## src/rtl/ff10_reg.sv

```systemverilog
// ff10_reg: behavioural stand-in for the transistor-level 10-bit flip-flop.
// Each bit has its own rise/fall latency in clock edges, counted by a 3-bit
// counter. A D pulse that is shorter than the latency does not reach Q.
// Optional feature macro: FF10_TOGGLE_CNT_EN enables the saturating
// Q-transition counter on TOG_CNT. When the macro is not defined, TOG_CNT is 0.
module ff10_reg #(
  parameter int              WIDTH    = 10,
  parameter int              RISE_LAT = 1,
  parameter int              FALL_LAT = 2,
  parameter logic [WIDTH-1:0] RST_VAL = '0
) (
  input  logic             CK,
  input  logic             RST,
  input  logic [WIDTH-1:0] D,
  output logic [WIDTH-1:0] Q,
  output logic             SETTLED,
  output logic [15:0]      TOG_CNT
);

  // Stop elaboration when a parameter is outside its legal range.
  if (WIDTH < 1) begin : g_bad_width
    $error("ff10_reg: WIDTH must be >= 1");
  end
  if (RISE_LAT < 1 || RISE_LAT > 8) begin : g_bad_rise
    $error("ff10_reg: RISE_LAT must be in 1..8");
  end
  if (FALL_LAT < 1 || FALL_LAT > 8) begin : g_bad_fall
    $error("ff10_reg: FALL_LAT must be in 1..8");
  end

  // The 3-bit counter plus one can reach 8, so the comparison uses 4 bits.
  localparam logic [3:0] RISE_L = 4'(RISE_LAT);
  localparam logic [3:0] FALL_L = 4'(FALL_LAT);

  logic [WIDTH-1:0] q_reg;
  logic [WIDTH-1:0] q_next;
  logic             settled_reg;

  for (genvar gi = 0; gi < WIDTH; gi++) begin : g_bit
    logic [2:0] cnt_reg;
    logic [2:0] cnt_next;
    logic       q_bit_next;
    logic [3:0] lat;

    // Per-bit inertial filter. Q follows D only after D has held a new
    // value for lat consecutive edges. If D returns to Q, the pending change is dropped.
    always_comb begin
      cnt_next   = 3'd0;
      q_bit_next = q_reg[gi];
      lat        = D[gi] ? RISE_L : FALL_L;
      if (D[gi] != q_reg[gi]) begin
        if ({1'b0, cnt_reg} + 4'd1 >= lat) begin
          q_bit_next = D[gi];
        end else begin
          cnt_next = cnt_reg + 3'd1;
        end
      end
    end

    // Pending-edge counter. Reset clears it even when a change is in progress.
    always_ff @(posedge CK) begin
      if (RST) cnt_reg <= 3'd0;
      else     cnt_reg <= cnt_next;
    end

    assign q_next[gi] = q_bit_next;
  end

  // Output register and settled flag. Both come from the next-state logic,
  // so no path from D to an output is combinational.
  always_ff @(posedge CK) begin
    if (RST) begin
      q_reg       <= RST_VAL;
      settled_reg <= 1'b1;
    end else begin
      q_reg       <= q_next;
      settled_reg <= (q_next == D);
    end
  end

  assign Q       = q_reg;
  assign SETTLED = settled_reg;

`ifdef FF10_TOGGLE_CNT_EN
  logic [15:0] tog_reg;
  logic [15:0] tog_inc;
  logic [16:0] tog_sum;

  // Count the Q bits that flip on this edge, then add that number to the saturating total.
  always_comb begin
    tog_inc = 16'd0;
    for (int k = 0; k < WIDTH; k++) begin
      tog_inc = tog_inc + 16'(q_reg[k] ^ q_next[k]);
    end
    tog_sum = {1'b0, tog_reg} + {1'b0, tog_inc};
  end

  // The switching-energy counter stops at 16'hFFFF and never wraps.
  always_ff @(posedge CK) begin
    if (RST)          tog_reg <= 16'd0;
    else if (tog_sum[16]) tog_reg <= 16'hFFFF;
    else              tog_reg <= tog_sum[15:0];
  end

  assign TOG_CNT = tog_reg;
`else
  assign TOG_CNT = 16'h0000;
`endif

endmodule

```

## config.mk

```make
export PLATFORM = asap7
export DESIGN_NAME = ff10_reg
export DESIGN_NICKNAME = d
export VERILOG_FILES = /design/src/rtl/ff10_reg.sv
export SDC_FILE = /design/constraint.sdc
export NUM_CORES = 1
export LEC_CHECK = 0
export ABC_AREA = 1
export BUFFER_PORTS_ARGS = -buffer_cell BUFx4_ASAP7_75t_R
export CAP_MARGIN = 20
export CORE_UTILIZATION = 53
export CORNER = BC
export CTS_BUF_LIST = BUFx8_ASAP7_75t_R BUFx16f_ASAP7_75t_R
export DETAILED_ROUTE_END_ITERATION = 16
export HOLD_SLACK_MARGIN = 5.0
export PLACE_DENSITY = 0.89
export SETUP_SLACK_MARGIN = 15.0
export SYNTH_ARGS = -nofsm -noshare
export SYNTH_HDL_FRONTEND = slang
export SYNTH_SLANG_ARGS = --single-unit
export TNS_END_PERCENT = 50
```

## constraint.sdc

```tcl
# times in ps, capacitances in fF
create_clock -name CK -period 145 [get_ports CK]
set_input_delay 21.75 -clock CK [delete_from_list [all_inputs] [get_ports CK]]
set_output_delay 21.75 -clock CK [all_outputs]
set_load 3 [all_outputs]
```

==> run metrics, run 1 <==
status completed; vias in the first global route 1065; Worst-Skew Late Latency 37 ps; Max FO, Critical Path 2; Crit. End Element primary output; count leader, synth DFFHQNx1; r2r setup slk 21 ps; pin count of the biggest net entering global routing 22; grt ovf 0; Placed Cells 220; aggregate negative setup slack 0 ps; Worst Reg-to-Reg Cells 7; post-synthesis simple-gate area fraction 28.43%; Yosys cell types 21; Reg clk slew, reported paths 13 ps; crit path DAT 108 ps; final hold violations 0; synthesized instance count 135; H-Tree Depth 2; total CTS buffers 5; RSZ-0062 raised after global routing yes; r2r startpoint Q[6]; Worst Hold End Q[9]; crit start category flip-flop; adder-cell share of the synthesized area 0%; PortBufs 22; flops & latches, synth 41; GR Util All Layers 5.187%; die width 8.382 um; pwr dens 33760 mW/mm^2; clk sink count 41; Final min period 130.2 ps; root buffer cell BUFx8; P_leak 15.71 nW; min-delay src D[9]; Die Ht 8.382 um; die area 70.26 sq um; Max Cap Viol 0; initial core utilization 55.04%; Via Count 1042; final worst path period share 89.82%; ranking of synthesized cells by area DFFHQNx1 55%, AND2x4 6.8%, BUFx2 5.7%; largest family of logic cells by synthesized area simple AND/OR/NAND/NOR gates; Synth top cells by count 41 x DFFHQNx1, 17 x BUFx2, 11 x NOR2x1, 10 x AND2x4; top cell type by total area after synthesis DFFHQNx1; first-pass GRT wire length 425 um; critical setup path kind reg2out; CTS tree built; hold crit path type in2reg; Core ar. 39.23 sq um; row cnt 23; Slew Limit Fails 0; I/O pins 39; Wirelength per Cell 1.130 um; Final HPWL DP 214.2 um; Synth top area share 55.37%; detailed-route DRC error count 0; sequential fraction of the synthesis area 55.37%; cell area after layout 26.93 sq um; Avg Cell Area, Syn 0.1599 sq um; Synth-to-Final Area Change 24.71%; reg2reg end SETTLED; Req. time, crit path 123 ps; DRT iter0 DRCs 23; Compound-Gate Fraction of Synth Area 5.132%; Yosys warning total 1; DR vias/cell 4.511; diode count 0; final setup violation count 0; XOR/XNOR share of the synthesized area 0%; Area after DPL 25.35 sq um; post-route ant nets 0; layout cell share with drive strength beyond 1 41.62%; Net count, final 196; Primary FF master, synth DFFHQNx1; final WL 261 um; TritonRoute pass-1 iters 2; worst-margin pin slew 71.69 ps; Mapped Area 21.59 sq um; Max IR drop VDD 11.47 mV; max reg flops 30; CTS Buffer Depth 2; Final Instance Count excl. Fillers 231; f_max 7678 MHz; relative slew slack 77.60%; async set-reset flop share out of synthesis 0%; Final Skew 1.757 ps; WHS Path Cells 2; routability cong. 0.5008; hold slack final 6.584 ps
## worst max-delay path, stage by stage, from the launching register on
cell and delay, ps:
DFFHQNx1 44, INVx4 8, BUFx4 20
## final cells by class
class | instances | area [sq um]
clock buffers | 6 | 1.196
clock inverters | 2 | 0.1166
fillers | 202 | 12.31
inverters | 17 | 0.9914
multi-input cells | 58 | 7.246
flip-flops and latches | 41 | 11.96
well taps | 46 | 1.341
tie cells | 36 | 1.575
repair buffers | 25 | 2.508
## timing repair
item                                    CTS  global route
gates resized for setup                   1             1
setup buffers                             1             0
endpoints found under the hold margin     1             1
hold buffers                              1             1
endpoints found under the setup margin    4             2
## worst max path at each step
stage                     from  endpoint  depth (start not counted)
final                     Q[0]      Q[0]                          2
after global routing      Q[0]      Q[0]                          2
after CTS                 Q[1]      Q[1]                          2
after detailed placement   RST      Q[1]                          4
after global placement     RST      Q[3]                          4
after floorplan           Q[1]   SETTLED                          6
## cell families after synthesis
family,Yosys count
simple gates,47
flops,41
buf+inv,35
compound gates,11
other cells,1
## metrics by stage
| step | util (%) | total power [W] | worst slack (ps) |
|---|---|---|---|
| detailed placement | 64.62 | 0.0005480 | 22.93 |
| floorplan | - | 0.0005288 | 30.17 |
| finish | 68.64 | 0.0009091 | 14.76 |
| global placement | 64.62 | 0.0005463 | 24.97 |
| CTS | 68.41 | 0.0009127 | 14.86 |
| global route | 68.64 | 0.0009296 | 12.33 |
## where the power goes
part	switching, W	internal [W]	leakage (nW)
registers	0.0000112	0.000436	6.39
clock network	0.000148	0.000222	1.15
logic	0.0000502	0.0000414	8.17
## per-layer routing
metal / wire length [um] / vias to the layer above / part of all wire (%) / global-route usage, %
M7: 0 / - / 0 / 0
M6: 0 / 0 / 0 / 0
M5: 25 / 0 / 9.6 / 3.907
M4: 26 / 32 / 10 / 3.421
M3: 130 / 55 / 50 / 10.76
M2: 79 / 507 / 30 / 7.654
M1: - / 448 / - / -
## cell usage in the layout, fill, tap and decap left out, types with 2 or more instances in the layout
master    instances
AND2x2            4
NAND3x1           3
AND2x4           10
BUFx4f            2
BUFx8             5
AND3x1            4
NOR2x1           11
INVx2             7
INVx4             4
DFFHQNx1         41
TIELOx1          36
OR2x2             2
AO21x2            8
BUFx2             2
NAND2x1           2
AO21x1            2
NAND2x2           6
NOR3x2            3
INVx1             8
BUFx4            20
(Power assumes the default switching activity.)
==> run 2, diff against run 1 <==
Settings changed: CORE_UTILIZATION 53 to 40, PLACE_DENSITY 0.89 to 0.73.
==> run 2 against run 1 <==
Setup slack better by 1.0 ps. Sequential cell count stayed put. Core utilization is 16 points lower. Final cell count is 2.2% higher. Critical path type unchanged.
==> run metrics, run 2 (synthesis gave the netlist of run 1 again) <==
CP delay by family, top flip-flops; r2r setup slk 23 ps (about the same); Final Skew 1.647 ps (-0.1102 ps); TritonRoute pass-1 iters 2 (unchanged); final hold violations 0 (unchanged); Max IR drop VDD 7.107 mV (-38%); status completed; grt ovf 0 (unchanged); vias in the first global route 1039 (-2.4%); Area after DPL 25.53 sq um (+0.69%); diode count 0 (unchanged); most common cell after layout, fill and taps aside DFFHQNx1; Final min period 129.2 ps (-1.040 ps); first-pass GRT wire length 405 um (-4.7%); critical path depth 2 (unchanged); reg2reg end SETTLED; DRT iter0 DRCs 15 (-35%); detailed-route DRC error count 0 (unchanged); Setup crit end Q[0]; P_leak 15.80 nW (+0.59%); final worst path period share 89.11% (-0.72 points); GR Util All Layers 3.759% (-1.4 points); Net count, final 195 (-0.51%); Crit. End Element primary output; r2r startpoint Q[6]; I/O pins 39 (unchanged); Slew Limit Fails 0 (unchanged); final setup violation count 0 (unchanged); Max Cap Viol 0 (unchanged); aggregate negative setup slack 0 ps (unchanged); Req. time, crit path 123 ps (about the same); DR vias/cell 4.246 (-5.9%); crit start category flip-flop; layout cell share with drive strength beyond 1 41.30% (-0.32 points); initial core utilization 42.19% (-13 points); Layout Utilization 53.08% (-16 points); clk sink count 41 (unchanged); worst-margin pin slew 69.31 ps (-2.382 ps); total CTS buffers 5 (unchanged); Worst Reg-to-Reg Cells 7 (unchanged); die area 87.37 sq um (+24%); Reg clk slew, reported paths 12 ps (about the same); CTS Buffer Depth 2 (unchanged); Die Ht 9.347 um (+12%); final WL 227 um (-13%); root buffer cell BUFx8; most frequent cells in the layout 41 x DFFHQNx1, 36 x TIELOx1, 20 x BUFx4; critical setup path kind reg2out; hold slack final 6.321 ps (-0.2627 ps); H-Tree Depth 2 (unchanged); Core ar. 51.18 sq um (+30%); cell area after layout 27.16 sq um (+0.87%); routed wl M4 24 um (-7.7%); row cnt 26 (+13%); RSZ-0062 raised after global routing yes; Max FO, Critical Path 2 (unchanged); pwr dens 34510 mW/mm^2 (+2.2%); crit path DAT 107 ps (about the same); relative slew slack 78.34% (+0.74 points); PortBufs 22 (unchanged); Final HPWL DP 190.2 um (-11%); hold crit path type in2reg; Synth-to-Final Area Change 25.79%; routability cong. 0.4798 (-4.2%); Wirelength per Cell 0.9619 um (-15%); post-route ant nets 0 (unchanged); CP startpoint Q[0]; Worst-Skew Late Latency 36 ps (about the same); critical path's largest stage delay 44 ps (about the same); pin count of the biggest net entering global routing 22 (unchanged); routed wl M3 103 um (-21%); CTS tree built; Via Count 1002 (-3.8%); cells along the critical path INVx4 > BUFx4; WL M2 79 um (unchanged); die width 9.347 um (+12%); Slowest-stage cell, CP DFFHQNx1; Worst Path Buf+Inv 2 (unchanged); max reg flops 30 (unchanged); f_max 7740 MHz (+0.80%)
==> run 2: metrics by stage <==
step | instances | power (W) | setup WS [ps]
3_5_place_dp | 226 | 0.0005476 | 22.16
5_1_grt | 236 | 0.0009603 | 12.95
3_3_place_gp | 226 | 0.0005471 | 24.04
2_1_floorplan | 170 | 0.0005288 | 30.17
6_report | 236 | 0.0009374 | 15.80
4_1_cts | 236 | 0.0009430 | 14.80
==> run 2: where the power goes <==
part / switching (W) / internal, W / total [W]
clock: 0.000148 / 0.000252 / 0.000400
combinational: 0.0000493 / 0.0000410 / 0.0000902
sequential: 0.0000110 / 0.000436 / 0.000447
==> run 2: worst min path at each step <==
stage               from   end  slack (ps)  cells past startpoint
finish              D[4]  Q[4]           6                      2
CTS                 D[6]  Q[6]           6                      2
floorplan           D[4]  Q[4]          25                      1
detailed placement  D[7]  Q[7]          44                      2
global placement    D[7]  Q[7]          43                      2
global route        D[6]  Q[6]           5                      2
==> run 2: worst reg2reg max path, stage delays in order (launching register included) <==
cell      delay (ps)
DFFHQNx1          44
INVx4              6
BUFx3             15
NAND3x2           10
NOR2x2            11
NOR2x1            10
NAND3x1            9
OAI21x1            9
==> run 2: final cells by class <==
type,count,area [sq um]
Multi-Input combinational cell,58,7.246
Inverter,17,0.9914
Tie cell,36,1.575
Clock buffer,7,1.371
Tap cell,52,1.516
Sequential cell,41,11.96
Clock inverter,1,0.07290
Fill cell,279,24.01
Timing Repair Buffer,24,2.435
==> run 2: per-layer routing <==
layer	vias up	track usage, %
M1	446	-
M2	478	6.514
M3	46	6.803
M4	30	3.047
M5	2	2.349
M6	0	0
M7	-	0
==> run 2: what timing repair did <==
item,4_1_cts,5_1_grt
resized for setup,0,2
hold endpoints to repair,1,0
hold buffers,1,0
setup buffers,1,0
setup endpoints to repair,2,4
==> run 3, diff against run 2 <==
Settings changed: ABC_AREA 1 to 0, BUFFER_PORTS_ARGS -buffer_cell BUFx4_ASAP7_75t_R to default, DONT_BUFFER_PORTS from default to 1, PLACE_DENSITY 0.73 to 0.67.
==> run 3 against run 2 <==
Count of clock-buffer cells in the layout shrank 2. Sequential cell count is the same. Core utilization shrank 2.7 points. Setup slack gained 5.9 ps. Via count is essentially flat. Worst hold slack gained 3.1 ps. Critical path type is now reg2reg.
==> run metrics, run 3 <==
most common cell after layout, fill and taps aside DFFHQNx1; final hold violations 0 (unchanged); Req. time, crit path 174 ps (+51 ps); DR vias/cell 4.399 (+3.6%); final setup violation count 0 (unchanged); I/O pins 39 (unchanged); aggregate negative setup slack 0 ps (unchanged); Synth top cells by count 41 x DFFHQNx1, 28 x INVx1, 17 x BUFx2, 9 x NOR2x1; top cell type by total area after synthesis DFFHQNx1; M3 Use GR 9.429% (+2.6 points); critical setup path kind reg2reg; P_leak 11.12 nW (-30%); Gates resized, CTS repair 0 (unchanged); Avg Cell Area, Syn 0.1436 sq um (-10%); grt M2 use 7.013% (+0.50 points); Max FO, Critical Path 3 (+1); pwr dens 34560 mW/mm^2 (+0.13%); combinational power share 7.8% (-1.8 points); Seq pwr share 55.5% (+7.8 points); Via Count 1003 (+0.10%); Yosys warning total 1 (unchanged); Synth top area share 63.08% (+7.7 points); count leader, synth DFFHQNx1; Die Ht 8.883 um (-5.0%); Slowest-stage cell, CP DFFHQNx1; Worst Reg-to-Reg Cells 4 (-3); clk sink count 41 (unchanged); f_max 8112 MHz (+4.8%); max reg flops 30 (unchanged); switch share 22.79% (+0.58 points); cells along the critical path INVx2 > AND5x1 > OA21x2 > BUFx2; critical path depth 4 (+2); Crit. End Element flip-flop; row cnt 25 (-3.8%); die area 78.91 sq um (-9.7%); worst-margin pin slew 74.01 ps (+4.700 ps); most frequent cells in the layout 41 x DFFHQNx1, 36 x TIELOx1, 31 x INVx1; r2r startpoint Q[2]; layout cell share with drive strength beyond 1 18.54% (-23 points); Core ar. 45.93 sq um (-10%); # fillers 264 (-5.4%); status completed; Register Area 11.96 sq um (unchanged); crit path DAT 153 ps (+45 ps); detailed-route DRC error count 0 (unchanged); post-route ant nets 0 (unchanged); critical path's largest stage delay 38 ps (-5 ps); relative slew slack 76.87% (-1.5 points); M4 Track Usage GR 3.013% (-0.035 points); Placed Cells 199 (-12%); diode count 0 (unchanged); Reg clk slew, reported paths 12 ps (about the same); Yosys cell types 15 (-29%); TritonRoute pass-1 iters 2 (unchanged); grt ovf 0 (unchanged); Slew Limit Fails 0 (unchanged); async set-reset flop share out of synthesis 0% (unchanged); Final Skew 1.553 ps (-0.09412 ps); Clk pwr share 36.8% (-5.9 points); min-delay src D[6]; Final HPWL DP 200.3 um (+5.3%); Mapped Area 18.95 sq um (-12%); Worst Path Buf+Inv 2 (unchanged); PortBufs 0 (-100%); routability cong. 0.4860 (+1.3%); pin count of the biggest net entering global routing 19 (-14%); Synth-to-Final Area Change 22.15%; GR peak layer M3; total CTS buffers 5 (unchanged); Primary FF master, synth DFFHQNx1; CTS tree built; hold crit path type in2reg; flops & latches, synth 41 (unchanged); vias in the first global route 1076 (+3.6%); internal cell power 0.0006177 W (-15%); Max Cap Viol 0 (unchanged); DRT iter0 DRCs 2 (-13); RSZ-0062 raised after global routing no; first-pass GRT wire length 432 um (+6.7%); initial core utilization 41.27% (-0.92 points); crit start category flip-flop; Worst-Skew Late Latency 36 ps (about the same); synthesized instance count 132 (-2.2%); GR Util All Layers 4.584% (+0.83 points); Pwr Total 0.0008001 W (-15%); Wirelength per Cell 1.132 um (+18%); ranking of synthesized cells by area DFFHQNx1 63%, BUFx2 6.5%, INVx1 6.5%; H-Tree Depth 2 (unchanged); CP startpoint Q[2]; routed wl M3 123 um (+19%); Net count, final 189 (-3.1%); final WL 258 um (+14%); CTS Buffer Depth 2 (unchanged); sequential fraction of the synthesis area 63.08% (+7.7 points); routed wl M4 26 um (+8.3%); die width 8.883 um (-5.0%); CP delay by family, top flip-flops; Final Instance Count excl. Fillers 228 (-3.4%); hold slack final 9.380 ps (+3.059 ps); Final min period 123.3 ps (-5.927 ps); Max IR drop VDD 7.621 mV (+7.2%); sw power 0.0001823 W (-12%); WHS Path Cells 3 (+1); final worst path period share 85.02% (-4.1 points); root buffer cell BUFx8; footprint of the multi-input gates 4.287 sq um (-41%); WL M2 82 um (+3.8%)
-- run 3: cell count changes after synthesis, moves of 6 or more --
| cell | delta |
|---|---|
| INVx1 | +20 |
| AND2x4 | -10 |
| AO21x2 | -8 |
| AOI21x1 | +8 |
| OR4x1 | +8 |
| NAND2x1 | +6 |
| NAND2x2 | -6 |
-- run 3: cell families (layout without fill, tap and decap cells) --
logic type	count (synthesis)	in the layout	share of synthesized area, %
buf+inv	48	59	14.08
flops	41	41	63.08
simple gates	31	31	15.38
compound gates	11	11	7.231
other cells	1	36	0.2308
-- run 3: final cells by class --
type                       count  share of cell area, %
timing repair buffer          21                  6.612
tie                           36                  6.801
clock inverter                 3                 0.5668
multi-input combinational     42                  18.51
clock buffer                   5                  3.778
sequential                    41                  51.64
tap                           50                  6.297
inverter                      30                  5.793
-- run 3: path summary, 6_finish.rpt --
path                            slack, ps    to
worst min-delay path                    9  Q[6]
worst min register to register         50  Q[6]
worst max register to register         22  Q[2]
worst max-delay path                   22  Q[2]
-- run 3: tightest hold or removal path, stage by stage --
cell     delay, ps
BUFx2           11
OR4x1           16
AOI21x1          7
-- run 3: power by group through the flow --
stage          clock [W]  combinational, W  sequential, W
2_1_floorplan          0         0.0000554       0.000454
3_3_place_gp           0         0.0000422       0.000455
3_5_place_dp           0         0.0000428       0.000455
4_1_cts         0.000296         0.0000617       0.000444
5_1_grt         0.000307         0.0000659       0.000445
6_report        0.000294         0.0000620       0.000444
-- run 3: per-stage QoR --
stage	worst slack, ps	cell area, sq um	util, %
2_1_floorplan	27.11	20.48	-
3_3_place_gp	23.37	20.62	44.89
3_5_place_dp	22.28	20.62	44.89
4_1_cts	22.99	23.15	50.41
5_1_grt	19.32	23.15	50.41
6_report	21.72	23.15	50.41
-- run 3: per-layer routing --
layer	vias up	part of all wire (%)
M1	438	-
M2	486	32
M3	54	48
M4	25	10
M5	0	10
M6	0	0
M7	-	0
-- run 3: repair_timing --
item | in CTS | in global routing
endpoints found under the hold margin | 21 | 0
setup buffers | 0 | 0
hold buffers | 21 | 0
